<file path="src/rtl/pri_sel.sv">
// Registered fixed-priority selector: grants one requester, muxes its payload out and routes the response back.
// Define PRISEL_ROUND_ROBIN_EN to rotate priority after each grant instead of fixing port 0 highest.
module pri_sel #(
   parameter int  NumPorts = 4,
   parameter type T        = logic [0:0],
   parameter type O        = logic [0:0]
) (
   input  logic                clk,
   input  logic                rst,
   input  logic                enable,
   input  logic [NumPorts-1:0] inb,
   output logic                valid,
   input  T                    ins  [NumPorts],
   output T                    sel_i,
   input  O                    sel_o,
   output O                    outs [NumPorts]
);

   localparam int IdxW = $clog2(NumPorts);

   logic [IdxW-1:0] winner;
   logic            any;
   logic [IdxW-1:0] idx_q;
   logic            valid_q;

   assign any = |inb;

`ifdef PRISEL_ROUND_ROBIN_EN
   logic [IdxW-1:0] ptr_q;
   logic [IdxW-1:0] ptr_d;

   // Walk from the far end back to ptr_q so the last hit is the first in rotated order.
   always_comb begin
      int j;
      j = 0;
      winner = '0;
      for (int k = NumPorts - 1; k >= 0; k--) begin
         j = (int'(ptr_q) + k) % NumPorts;
         if (inb[j[IdxW-1:0]]) winner = j[IdxW-1:0];
      end
   end

   always_comb begin
      ptr_d = winner + IdxW'(1);
      if (winner == IdxW'(NumPorts - 1)) ptr_d = '0;
   end

   always_ff @(posedge clk or negedge rst) begin
      if (!rst) begin
         ptr_q <= '0;
      end else if (enable && any) begin
         ptr_q <= ptr_d;
      end
   end
`else
   always_comb begin
      winner = '0;
      for (int i = NumPorts - 1; i >= 0; i--) begin
         if (inb[i]) winner = IdxW'(i);
      end
   end
`endif

   always_ff @(posedge clk or negedge rst) begin
      if (!rst) begin
         idx_q   <= '0;
         valid_q <= 1'b0;
      end else if (enable) begin
         valid_q <= any;
         if (any) idx_q <= winner;
      end else begin
         valid_q <= 1'b0;
      end
   end

   assign valid = valid_q;

   always_comb begin
      sel_i = '0;
      if (valid_q) sel_i = ins[idx_q];
   end

   always_comb begin
      for (int i = 0; i < NumPorts; i++) begin
         outs[i] = '0;
         if (valid_q && idx_q == IdxW'(i)) outs[i] = sel_o;
      end
   end

endmodule

</file>
<file path="config.mk">
export PLATFORM = ihp-sg13g2
export DESIGN_NAME = pri_sel
export DESIGN_NICKNAME = d
export VERILOG_FILES = /design/src/rtl/pri_sel.sv
export SDC_FILE = /design/constraint.sdc
export NUM_CORES = 1
export LEC_CHECK = 0
export BUFFER_PORTS_ARGS = -buffer_cell sg13g2_buf_2
export CAP_MARGIN = 20
export CORE_AREA = 18 18 81 84
export CTS_BUF_LIST = sg13g2_buf_8
export DETAILED_ROUTE_END_ITERATION = 6
export DIE_AREA = 0 0 99 102
export PLACE_DENSITY = 0.3
export SYNTH_ARGS = -nofsm -noshare
export SYNTH_HDL_FRONTEND = slang
export SYNTH_SLANG_ARGS = --single-unit
</file>
<file path="constraint.sdc">
create_clock -name clk -period 0.8 [get_ports clk]
set_input_delay 0.04 -clock clk [delete_from_list [all_inputs] [get_ports clk]]
set_output_delay 0.04 -clock clk [all_outputs]
set_load 0.02 [all_outputs]
</file>
<file path="ihp-sg13g2_excerpts/config.mk">
# Excerpt of ihp-sg13g2/config.mk
# A value set with ?= is a default, which the design's own settings replace.
export DONT_USE_CELLS += \
sg13g2_lgcp_1 \
sg13g2_sighold \
sg13g2_slgcp_1 \
sg13g2_dfrbp_2
export MIN_ROUTING_LAYER    ?= Metal2
export MAX_ROUTING_LAYER    ?= Metal5
</file>
<file path="ihp-sg13g2_excerpts/tech.lef">
# Excerpt of ihp-sg13g2/lef/sg13g2_tech.lef
LAYER Metal2
  TYPE ROUTING ;
  DIRECTION VERTICAL ;
  PITCH 0.48 ;
  WIDTH 0.20 ;
END Metal2
LAYER Metal3
  TYPE ROUTING ;
  DIRECTION HORIZONTAL ;
  PITCH 0.42 ;
  WIDTH 0.20 ;
END Metal3
LAYER Metal4
  TYPE ROUTING ;
  DIRECTION VERTICAL ;
  PITCH 0.48 ;
  WIDTH 0.20 ;
END Metal4
LAYER Metal5
  TYPE ROUTING ;
  DIRECTION HORIZONTAL ;
  PITCH 0.42 ;
  WIDTH 0.20 ;
END Metal5
# Excerpt of ihp-sg13g2/lef/sg13g2_stdcell.lef
SITE CoreSite
  CLASS CORE ;
  SIZE 0.48 BY 3.78 ;
END CoreSite
</file>
<file path="ihp-sg13g2_excerpts/setRC.tcl">
# Excerpt of ihp-sg13g2/setRC.tcl
# Resistance in kohm and capacitance in pF, per um of wire. Final timing uses extracted values instead.
set_layer_rc -layer Metal2 -resistance 2.53519E-03 -capacitance 1.69121E-04
set_layer_rc -layer Metal3 -resistance 1.54329E-03 -capacitance 1.82832E-04
set_layer_rc -layer Metal4 -resistance 6.31424E-04 -capacitance 1.66454E-04
set_layer_rc -layer Metal5 -resistance 6.84051E-04 -capacitance 8.57431E-05
set_wire_rc -signal -resistance 2.07259E-03 -capacitance 1.73072E-04
set_wire_rc -clock -resistance 2.48603E-03 -capacitance 1.44812E-04
</file>
<file path="ihp-sg13g2_excerpts/cells.lib">
/* Parts of the Liberty data used for synthesis and timing (excerpt, values as in the source). It
   holds, for a selection of cell families, the type with the most instances after synthesis (run
   1). Some cells of the worst setup path after layout (run 1) are included. Delay tables are given
   for some arcs of that path. Everything else is left out. */
/* ihp-sg13g2/lib/sg13g2_stdcell_typ_1p20V_25C.lib */
library (sg13g2_stdcell_typ_1p20V_25C) {
  delay_model : table_lookup;
  capacitive_load_unit (1,pf);
  leakage_power_unit : "1pW";
  time_unit : "1ns";
  voltage_unit : "1V";
  nom_temperature : 25;
  nom_voltage : 1.2;
  operating_conditions (sg13g2_stdcell_typ_1p20V_25C) {
    process : 1;
    temperature : 25;
    voltage : 1.2;
  }
  lu_table_template (TIMING_DELAY_7x7ds1) {
    variable_1 : input_net_transition;
    variable_2 : total_output_net_capacitance;
  }
  cell (sg13g2_and2_1) {
    area : 9.072;
    pin (X) {
      direction : "output";
      function : "(A*B)";
      max_capacitance : 0.3;
      timing () {
        related_pin : "B";
        timing_sense : positive_unate;
        timing_type : combinational;
        cell_fall (TIMING_DELAY_7x7ds1) {
          index_1 ("0.0186, 0.0966, 0.174, 0.3294, 0.6408, 1.263, 2.5074");
          index_2 ("0.001, 0.0234, 0.039, 0.0648, 0.108, 0.18, 0.3");
          values ( \
            "0.0614448, 0.117965, 0.153018, 0.210706, 0.306659, 0.466508, 0.732921", \
            "0.0973659, 0.155017, 0.190214, 0.247848, 0.344, 0.503835, 0.770086", \
            "0.120862, 0.179861, 0.215178, 0.272913, 0.36892, 0.528953, 0.795142", \
            "0.154212, 0.216689, 0.252002, 0.309939, 0.406068, 0.566132, 0.832455", \
            "0.199945, 0.269128, 0.304506, 0.362277, 0.458214, 0.618285, 0.88465", \
            "0.256306, 0.336777, 0.373573, 0.431159, 0.526749, 0.68673, 0.952606", \
            "0.325908, 0.424188, 0.463893, 0.524454, 0.62005, 0.77953, 1.04597" \
          );
        }
      }
    }
    pin (A) {
      direction : "input";
      capacitance : 0.00254256;
      rise_capacitance : 0.00254437;
      fall_capacitance : 0.00254074;
    }
    pin (B) {
      direction : "input";
      capacitance : 0.00253612;
      rise_capacitance : 0.0025895;
      fall_capacitance : 0.00248274;
    }
  }
  cell (sg13g2_buf_2) {
    area : 9.072;
    pin (X) {
      direction : "output";
      function : "A";
      max_capacitance : 0.6;
      timing () {
        related_pin : "A";
        timing_sense : positive_unate;
        timing_type : combinational;
        cell_fall (TIMING_DELAY_7x7ds1) {
          index_1 ("0.0186, 0.0966, 0.174, 0.3294, 0.6408, 1.263, 2.5074");
          index_2 ("0.001, 0.0468, 0.078, 0.1296, 0.216, 0.36, 0.6");
          values ( \
            "0.0610477, 0.122568, 0.157706, 0.215185, 0.311077, 0.470558, 0.736255", \
            "0.0973287, 0.160149, 0.195372, 0.252816, 0.348678, 0.508213, 0.773823", \
            "0.121182, 0.185907, 0.221283, 0.278717, 0.374545, 0.533945, 0.799671", \
            "0.154834, 0.224317, 0.259635, 0.317004, 0.4127, 0.572011, 0.837483", \
            "0.200369, 0.278554, 0.314848, 0.371552, 0.466412, 0.625818, 0.890958", \
            "0.25536, 0.348347, 0.386094, 0.442896, 0.537948, 0.696205, 0.961124", \
            "0.323575, 0.436744, 0.478766, 0.539276, 0.635419, 0.794093, 1.05872" \
          );
        }
      }
    }
    pin (A) {
      direction : "input";
      capacitance : 0.00261926;
      rise_capacitance : 0.002663;
      fall_capacitance : 0.00257552;
    }
  }
  cell (sg13g2_dfrbpq_1) {
    area : 48.9888;
    cell_leakage_power : 510.516;
    pin (Q) {
      direction : "output";
      function : "IQ";
      max_capacitance : 0.3;
    }
    pin (CLK) {
      direction : "input";
      capacitance : 0.00276968;
      rise_capacitance : 0.00296935;
      fall_capacitance : 0.00253673;
    }
    pin (D) {
      direction : "input";
      capacitance : 0.00141962;
      rise_capacitance : 0.00140953;
      fall_capacitance : 0.00142972;
    }
    pin (RESET_B) {
      direction : "input";
      capacitance : 0.00508666;
      rise_capacitance : 0.00509659;
      fall_capacitance : 0.00507838;
    }
    ff (IQ,IQN) {
      clear : "RESET_B'";
      clocked_on : "CLK";
      next_state : "D";
    }
  }
  cell (sg13g2_dfrbpq_2) {
    area : 50.8032;
    pin (Q) {
      direction : "output";
      function : "IQ";
      max_capacitance : 0.6;
      timing () {
        related_pin : "CLK";
        timing_sense : non_unate;
        timing_type : rising_edge;
        cell_rise (TIMING_DELAY_7x7ds1) {
          index_1 ("0.0186, 0.0966, 0.174, 0.3294, 0.6408, 1.263, 2.5074");
          index_2 ("0.001, 0.0468, 0.078, 0.1296, 0.216, 0.36, 0.6");
          values ( \
            "0.167479, 0.239245, 0.282804, 0.354412, 0.474129, 0.673521, 1.006", \
            "0.205028, 0.276785, 0.320311, 0.392013, 0.511729, 0.711206, 1.04357", \
            "0.230715, 0.302456, 0.345941, 0.417511, 0.537241, 0.736556, 1.0695", \
            "0.269105, 0.340814, 0.384362, 0.455974, 0.575667, 0.774967, 1.10725", \
            "0.3243, 0.396061, 0.439583, 0.511148, 0.630938, 0.830225, 1.16242", \
            "0.400433, 0.47233, 0.515871, 0.587529, 0.707205, 0.906748, 1.23883", \
            "0.502744, 0.575123, 0.618683, 0.690349, 0.810033, 1.00941, 1.34157" \
          );
        }
      }
    }
    pin (CLK) {
      direction : "input";
      capacitance : 0.00277906;
      rise_capacitance : 0.00297907;
      fall_capacitance : 0.00254571;
    }
    pin (D) {
      direction : "input";
      capacitance : 0.00142328;
      rise_capacitance : 0.00141333;
      fall_capacitance : 0.00143324;
    }
    pin (RESET_B) {
      direction : "input";
      capacitance : 0.00513072;
      rise_capacitance : 0.00514108;
      fall_capacitance : 0.00512209;
    }
    ff (IQ,IQN) {
      clear : "RESET_B'";
      clocked_on : "CLK";
      next_state : "D";
    }
  }
  cell (sg13g2_inv_1) {
    area : 5.4432;
    cell_leakage_power : 63.0032;
    pin (Y) {
      direction : "output";
      function : "!(A)";
      max_capacitance : 0.3;
    }
    pin (A) {
      direction : "input";
      capacitance : 0.00286745;
      rise_capacitance : 0.0029192;
      fall_capacitance : 0.00281571;
    }
  }
  cell (sg13g2_nor3_1) {
    area : 9.072;
    cell_leakage_power : 95.0841;
    pin (Y) {
      direction : "output";
      function : "!(A+B+C)";
      max_capacitance : 0.3;
    }
    pin (A) {
      direction : "input";
      capacitance : 0.00301098;
      rise_capacitance : 0.00297013;
      fall_capacitance : 0.00305182;
    }
    pin (B) {
      direction : "input";
      capacitance : 0.00302226;
      rise_capacitance : 0.00301265;
      fall_capacitance : 0.00303188;
    }
    pin (C) {
      direction : "input";
      capacitance : 0.00289876;
      rise_capacitance : 0.00297618;
      fall_capacitance : 0.00282134;
    }
  }
  cell (sg13g2_o21ai_1) {
    area : 9.072;
    cell_leakage_power : 126.64;
    pin (Y) {
      direction : "output";
      function : "!((A1+A2)*B1)";
      max_capacitance : 0.3;
    }
    pin (A1) {
      direction : "input";
      capacitance : 0.00337155;
      rise_capacitance : 0.00346418;
      fall_capacitance : 0.00327892;
    }
    pin (A2) {
      direction : "input";
      capacitance : 0.0033406;
      rise_capacitance : 0.00352754;
      fall_capacitance : 0.00315366;
    }
    pin (B1) {
      direction : "input";
      capacitance : 0.00320963;
      rise_capacitance : 0.00329962;
      fall_capacitance : 0.00311964;
    }
  }
}
</file>
Word-level counts from Yosys, hierarchy flattened
Cells that the tools add are included.
{"block": "op_classes", "n_reduce_logical": 7, "n_eq_ne": 3, "order_cmp": 1, "bitwise": 1, "muxes": 13}
{"cell": "$mux W1", "count": 8}
{"cell": "$mux W2", "count": 4}
{"cell": "$eq A2 B2 Y1 const B", "count": 2}
{"cell": "$logic_and A1 B1 Y1", "count": 4}
{"cell": "$reduce_or A4 Y1", "count": 1}
{"cell": "$ge A3 B3 Y1 const B", "count": 1}
{"cell": "$not A2 Y3", "count": 1}
{"cell": "$bmux W1 S2", "count": 1}
{"cell": "$eq A2 B1 Y1 const B", "count": 1}
{"cell": "$logic_not A2 Y1", "count": 1}
{"cell": "$reduce_and A2 Y1", "count": 1}
{"block": "totals", "input_bits": 12, "reg_bits": 3, "word_cells": 27}

Longest topological paths before layout
Gate-level depths: netlist (run 1).
{"block": "depth", "depth_word": 5, "depth_mapped": 3}

Least setup slack after synthesis (run 1)
Ideal clock, no wire load.
{"block": "synth_timing", "path_type": "flip-flop to output port", "from": "reg valid_q (netlist: valid)", "to": "out outs[0] (netlist name)", "n_path_buf": 0, "required_time_ps": 760, "path_slack_ps": 181, "arrival_time_ps": 579, "path_stages_with_launch": 3, "cell_sequence": "dfrbpq_1 > nand2_1 > nor3_1"}
{"item": "start: declaration", "line_no": "24", "rtl": "logic valid_q;"}
{"item": "start signal: assignment", "line_no": "69", "rtl": "valid_q <= any;"}
{"item": "end: declaration", "line_no": "16", "rtl": "output O outs [NumPorts]"}

Worst setup path in the final report (run 1)
{"block": "layout_timing", "from": "reg idx_q[1]", "to": "out sel_i"}
{"block": "layout_via", "elab_chain_len": 5}
{"item": "start: declaration", "line_no": "23", "rtl": "logic [IdxW-1:0] idx_q;"}
{"item": "start signal: assignment", "line_no": "70", "rtl": "if (any) idx_q <= winner;"}
{"item": "$not A2 Y3 (not written as such)", "line_no": "80", "rtl": "if (valid_q) sel_i = ins[idx_q];"}
{"item": "$bmux W1 S2", "line_no": "80"}
{"item": "$mux W1 (not written as such) (2 in series)", "line_no": "80"}
{"item": "$mux W1", "line_no": "80"}
{"item": "end: declaration", "line_no": "14", "rtl": "output T sel_i,"}
Every way passes these cells. The select of a mux whose other input is x is not followed.

Cells and area after synthesis (run 1), for the excerpt's cell types
{"lib_cell": "nor3_1", "count": 5, "area_um2": 45.4}
{"lib_cell": "dfrbpq_1", "count": 3, "area_um2": 147.0}
{"lib_cell": "inv_1", "count": 3, "area_um2": 16.3}
{"lib_cell": "o21ai_1", "count": 2, "area_um2": 18.1}
{"lib_cell": "and2_1", "count": 1, "area_um2": 9.1}
{"lib_cell": "types not in the excerpt (7)", "count": 8, "area_um2": 103.4}
{"lib_cell": "all cells", "count": 22, "area_um2": 339.3}

Cell delays on the worst setup path of the routed design (run 1)
Extracted parasitics: loads include the wires, and delays are computed at the effective capacitance, not at the whole load.
{"block": "layout_path_start", "path_type": "flip-flop to output port", "launch_clock_arrival_ns": 0.1159}
{"lib_cell": "dfrbpq_2", "arc": "CLK to Q", "edge_in_out": "rise to rise", "input_wire_delay_ns": 0.0000, "input_slew_ns": 0.0177, "fanout": 4, "output_load_pF": 0.0220, "arc_delay_ns": 0.1998}
{"lib_cell": "mux4_1", "arc": "S0 to X", "edge_in_out": "rise to fall", "input_wire_delay_ns": 0.0003, "input_slew_ns": 0.0566, "fanout": 1, "output_load_pF": 0.0037, "arc_delay_ns": 0.2239}
{"lib_cell": "and2_1", "arc": "B to X", "edge_in_out": "fall to fall", "input_wire_delay_ns": 0.0000, "input_slew_ns": 0.0400, "fanout": 1, "output_load_pF": 0.0039, "arc_delay_ns": 0.0788}
{"lib_cell": "buf_2", "arc": "A to X", "edge_in_out": "fall to fall", "input_wire_delay_ns": 0.0000, "input_slew_ns": 0.0238, "fanout": 1, "output_load_pF": 0.0228, "arc_delay_ns": 0.0925}
{"block": "layout_capture", "arrival_time_ns": 0.7116, "required_time_ns": 0.7600, "path_slack_ns": 0.0484}

==> results of run 1 <==
-- cell type report --
type,instances,share of cell area (%)
clock buffer,3,12.4
sequential,3,26.0
clock inverter,1,0.952
multi-input combinational,16,30.8
timing repair buffer,17,27.0
inverter,3,2.86
-- sequential cells by signal, indices dropped and copies added, names as in the netlist --
signal / count
valid: 1
idx_q: 2
-- power by group through the flow --
stage,combinational (uW),clock (uW),sequential (uW)
final,77.8,346,230
after global routing,88.6,371,232
after CTS,79.6,353,229
after detailed placement,79.3,0,230
after global placement,79.1,0,230
after floorplan,38.7,0,228
-- through the flow --
stage | hold slack (ns) | power (uW)
after floorplan | 0.119 | 267
after global placement | 0.203 | 309
after detailed placement | 0.200 | 309
after CTS | 0.0771 | 661
after global routing | 0.106 | 691
final | 0.0797 | 654
-- synth_stat cells --
library cell	n
and2_1	1
mux4_1	1
o21ai_1	2
nor2b_1	1
inv_1	3
a22oi_1	1
nor3_1	5
dfrbpq_1	3
nor2_1	1
a221oi_1	1
nand2_1	2
or2_1	1
-- critical path, stage by stage (launching register included) --
cell and delay, ns:
dfrbpq_2 0.20, mux4_1 0.22, and2_1 0.08, buf_2 0.09
-- worst max path at each step --
stage	endpoint	slack, ns	cells past startpoint
after floorplan	outs[0]	0.18	2
after CTS	sel_i	0.005	3
after detailed placement	sel_i	0.13	3
after global placement	sel_i	0.14	3
final	sel_i	0.05	3
after global routing	sel_i	0.01	3
-- cells in the final DEF (no fill, tap or decap) --
master	Yosys	layout
inv_1	3	4
nor2_1	1	1
mux4_1	1	1
or2_1	1	1
a22oi_1	1	1
nor3_1	5	5
a221oi_1	1	1
dfrbpq_2	0	1
buf_2	0	17
and2_1	1	1
o21ai_1	2	2
dfrbpq_1	3	2
nand2_1	2	2
nor2b_1	1	1
buf_8	0	3
-- kinds of logic after synthesis --
group,after synthesis
buffers and inverters,3
multiplexers,1
AND/OR/NAND/NOR,11
AO/OA/AOI/OAI,4
flip-flops,3
-- per-layer routing --
layer,global-route usage [%],up-vias,wire (um)
Metal1,-,123,-
Metal4,0,0,1
Metal2,3.43,93,408
Metal3,3.27,2,652
Metal5,0,-,0
==> reports/qor.yml, run 1 <==
hold_path:
  min_delay_path_depth: 2
  min-delay-start: "inb[0]"
  min_delay_worst_endpoint: "idx_q[0]$_DFFE_PN0P_"
  hold_path.class: "input port to flip-flop"
drt:
  num_vias: 218
  postRouteAntennaNets: 0
  avgRoutedWirePerCell_um: 24.7
  routed_via_density: 5.07
  first_pass_iters: 4
  totalWireLength_mm: 1.06
  first_iter_violations: 11
  drc: 0
sta:
  fin_ws_ns: 0.0484
  maxSlewViolCount: 0
  rsz0062_at_grt: "no"
  tns_ns: 0
  min_period_ns: 0.752
  period_share_pct: 93.9
  maxSlewHeadroom_pct: 94.9
  skew_ns: 0
  hold_viol: 0
  drv_fanout: 0
  timing.fmax_mhz: 1330
  worstMarginPinSlew_ns: 0.128
  final-setup-viol-count: 0
global_routing:
  grt_usage_pct: 1.68
  overflow: 0
  grt_pass1_wl_mm: 1.68
  antenna_found_initial: 0
  grt_pass1_vias: 255
  grt_start_max_net_pins: 7
placement:
  dpl.cell_count: 39
  dp_slack_ns: 0.132
  place.gp.congestion: 0.486
  port_buffers: 17
  place_area_um2: 494
synth:
  synth_comb_area_leader: "simple AND/OR/NAND/NOR gates"
  synthMuxAreaShare_pct: 11.2
  synth_compound_area_share_pct: 12.8
  yosys_register_bits: 3
  syn_nets: 34
  ys_top_cells_by_area: "dfrbpq_1, nor3_1, mux4_1"
  netlist_area_um2: 339
  synth.largest_area_cell: "dfrbpq_1"
  synth-simple-area-share_pct: 27.8
  avgSynthCellArea_um2: 15.4
  syn_inst: 22
  ys_seq_area_share_pct: 43.3
  synth_top_area_share_pct: 43.3
  synth_xor_area_share_pct: 0
  synth_warnings: 1
  ys_types: 12
worst_setup_path:
  crit_type: "flip-flop to primary output"
  crit_fanout: 4
  cp-start-kind: "flip-flop"
  r2r-start: "idx_q[0]$_DFFE_PN0P_"
  cp-startpoint: "idx_q[1]$_DFFE_PN0P_"
  r2r_slack_ns: 0.22
  cp.arrival_ns: 0.71
  reg2regPathDepth: 2
  r2r-end: "idx_q[0]$_DFFE_PN0P_"
  worstPathRequired_ns: 0.76
  worst_setup_path_end_kind: "primary output"
clocking:
  postCtsSetupBuffers: 0
  hold_buffers: 0
  cts_max_level: 1
  cts_sinks: 3
  clock_latency_ns: 0.12
  cts_tree: "done"
  postCtsResizedCells: 0
  cts_buffers: 3
  path_clk_slew_ns: 0.02
  cts_root_buf: "buf_8"
  max-clock-path-buffers: 2
final_layout:
  multiInputGateArea_um2: 176
  fin_util_pct: 14.3
  register_area_um2: 149
  nets: 56
  stdcell_area_um2: 572
  fillers: 308
  layout.cells.non_filler: 43
  drive_above_1_share_pct: 48.8
  area_delta_synth_final_pct: 68.4
  diodes: 0
outcome:
  status: "completed"
die:
  coreArea_mm2: 0.00401
  dieWidth_um: 99
  initial_utilization_pct: 8.46
  io_pins: 18
  die_y_um: 102
  die_area_mm2: 0.0101
  num_tap_cells: 0
  row_count: 17
pwr:
  p_sw_uw: 115
  power_frac_seq_pct: 35.2
  clock_power_share_pct: 52.9
  combPwrFrac_pct: 11.9
  p_sw_share_pct: 17.6
  peakVddDrop_v: 0.00533
  internal-power_uw: 538
  p_per_area_mw_per_mm2: 1140
  p_leak_uw: 0.216
run:
  maxCapViolations: 0
No activity file was read; power rests on OpenSTA's default activity.
==> inputs of run 2 (changes only) <==
--- a/config.mk
+++ b/config.mk
@@ -5,6 +5,7 @@
 export SDC_FILE = /design/constraint.sdc
 export NUM_CORES = 1
 export LEC_CHECK = 0
+export ABC_AREA = 1
 export BUFFER_PORTS_ARGS = -buffer_cell sg13g2_buf_2
 export CAP_MARGIN = 20
 export CORE_AREA = 18 18 81 84
@@ -15,3 +16,4 @@
 export SYNTH_ARGS = -nofsm -noshare
 export SYNTH_HDL_FRONTEND = slang
 export SYNTH_SLANG_ARGS = --single-unit
+export TNS_END_PERCENT = 20
==> run 2 against run 1 <==
  * Sequential cell count did not move
  * Via count grew 24%
  * Sequential power about the same
  * Largest power group unchanged
  * Synthesized cell count rose by 59%
  * Final cell count grew 35%
  * Utilization up 2.9 points
  * Count of clock-buffer cells in the layout unchanged
  * First-iteration DRC count down 82%
  * Hold slack gained 0.027 ns
  * Register-to-register slack better by 0.04 ns
  * Non-clock buffer count up 2
==> reports/qor.yml, run 2 <==
clocking:
  cts_root_buf: "buf_8"
  cts_sinks: 3
  cts_buffers: 3
  cts_max_level: 1
  cts_tree: "done"
  clock_latency_ns: 0.12
  path_clk_slew_ns: 0.02
  max-clock-path-buffers: 2
pwr:
  p_per_area_mw_per_mm2: 984
  totalPowerFinal_uw: 675
  peakVddDrop_v: 0.00298
  p_leak_uw: 0.207
run:
  maxCapViolations: 0
sta:
  timing.fmax_mhz: 1380
  min_period_ns: 0.723
  period_share_pct: 90.4
  drv_fanout: 0
  maxSlewHeadroom_pct: 95.9
  hold_viol: 0
  maxSlewViolCount: 0
  worstMarginPinSlew_ns: 0.103
  final-setup-viol-count: 0
  skew_ns: 0
worst_setup_path:
  worstPathRequired_ns: 0.76
  cp-startpoint: "idx_q[1]$_DFFE_PN0P_"
  cp-start-kind: "flip-flop"
  cp.arrival_ns: 0.68
  crit_fanout: 5
  worst_setup_path_end_kind: "primary output"
  r2r-start: "idx_q[1]$_DFFE_PN0P_"
  crit_type: "flip-flop to primary output"
final_layout:
  final_common_cell: "buf_2"
  drive_above_1_share_pct: 58.6
  final_cell_mix: "buf_2, nand2_2, inv_1, nand2_1"
  fillers: 321
  fin_util_pct: 17.1
  diodes: 0
  largest_reg_flops: 2
  nets: 71
  area_delta_synth_final_pct: 59.5
  stdcell_area_um2: 686
  regMostFlops: "idx_q"
die:
  die_area_mm2: 0.0101
  dieWidth_um: 99
  die_y_um: 102
  num_tap_cells: 0
  io_pins: 18
  coreArea_mm2: 0.00401
  row_count: 17
  initial_utilization_pct: 10.7
synth:
  yosys-top-cells-count: "nand2_1, nand2_2"
  synth.largest_area_cell: "dfrbpq_1"
  yosys_register_bits: 3
  synth-main-ff-cell: "dfrbpq_1"
  ys_top_cells_by_area: "dfrbpq_1, nand2_2, nand2_1"
  synth_warnings: 1
  ys_seq_area_share_pct: 34.2
  syn_nets: 47
  netlist_area_um2: 430
  ys_types: 13
  synth_top_area_share_pct: 34.2
  avgSynthCellArea_um2: 12.3
  syn_inst: 35
hold_path:
  hold_path.class: "input port to async pin"
drt:
  avgRoutedWirePerCell_um: 21.1
  first_pass_iters: 2
  routed_via_density: 4.66
  totalWireLength_mm: 1.22
  num_vias: 270
  postRouteAntennaNets: 0
  first_iter_violations: 2
  drc: 0
placement:
  place.gp.congestion: 0.500
  place_area_um2: 584
  port_buffers: 17
  hpwl_mm: 1.05
global_routing:
  antenna_found_initial: 0
  overflow: 0
  grt_usage_pct: 1.94
  grt_pass1_wl_mm: 1.89
  grt_pass1_vias: 289
  grt_start_max_net_pins: 7
outcome:
  status: "completed"
## run 2: kinds of logic after synthesis
group                  Yosys count  synth area share (%)
DFF                              3                  34.2
AOI/OAI and AO/OA                4                  9.70
and+or+nand+nor                 23                  48.9
buffers and inverters            5                  7.17
## run 2: critical path, cell delays in order (launching register included)
cell and delay, ns:
dfrbpq_2 0.22, inv_4 0.04, buf_1 0.08, nor3_1 0.11, buf_2 0.13
## run 2: final cells by class
| class | count | area (um^2) | area share (%) |
|---|---|---|---|
| timing repair buffer | 19 | 169 | 24.6 |
| clock inverter | 1 | 5.44 | 0.794 |
| multi-input combinational | 27 | 256 | 37.3 |
| sequential | 3 | 151 | 22.0 |
| inverter | 5 | 34.5 | 5.03 |
| clock buffer | 3 | 70.8 | 10.3 |
## run 2: timing repair
action,4_1_cts,5_1_grt
setup buffers,0,2
gates resized for setup,0,4
setup endpoints to repair,0,2
hold endpoints to repair,0,0
hold buffers,0,0
## run 2: per-stage QoR
stage | setup TNS, ns | worst slack, ns | cells | hold WS, ns
6_report | 0 | 0.0772 | 58 | 0.107
5_1_grt | -0.00468 | -0.00468 | 58 | 0.106
4_1_cts | 0 | 0.0148 | 56 | 0.106
3_3_place_gp | 0 | 0.146 | 52 | 0.230
2_1_floorplan | 0 | 0.182 | 35 | 0.137
3_5_place_dp | 0 | 0.144 | 52 | 0.228
## run 2: metal layers
| layer | wire (um) | vias to the layer above | part of all wire, % | global-route usage [%] |
|---|---|---|---|---|
| Metal5 | 0 | - | 0 | 0 |
| Metal4 | 0 | 0 | 0 | 0 |
| Metal3 | 517 | 0 | 42 | 3.05 |
| Metal2 | 707 | 111 | 58 | 4.89 |
| Metal1 | - | 159 | - | - |
## run 2: power by group
part / internal (uW) / total (uW) / switching [uW]
clock network: 278 / 345 / 66.7
logic: 46.4 / 98.8 / 52.3
registers: 220 / 232 / 12.3
## run 2: final timing paths
path | slack (ns) | endpoint | depth (start not counted)
hold / removal | 0.11 | idx_q[1]$_DFFE_PN0P_ | 1
min in group clk | 0.12 | valid$_DFF_PN0_ | 3
setup reg to reg | 0.26 | idx_q[1]$_DFFE_PN0P_ | 3
max in group asynchronous | 0.67 | valid$_DFF_PN0_ | 1
setup / recovery | 0.08 | outs[0] | 4
hold reg to reg | 0.40 | idx_q[0]$_DFFE_PN0P_ | 3
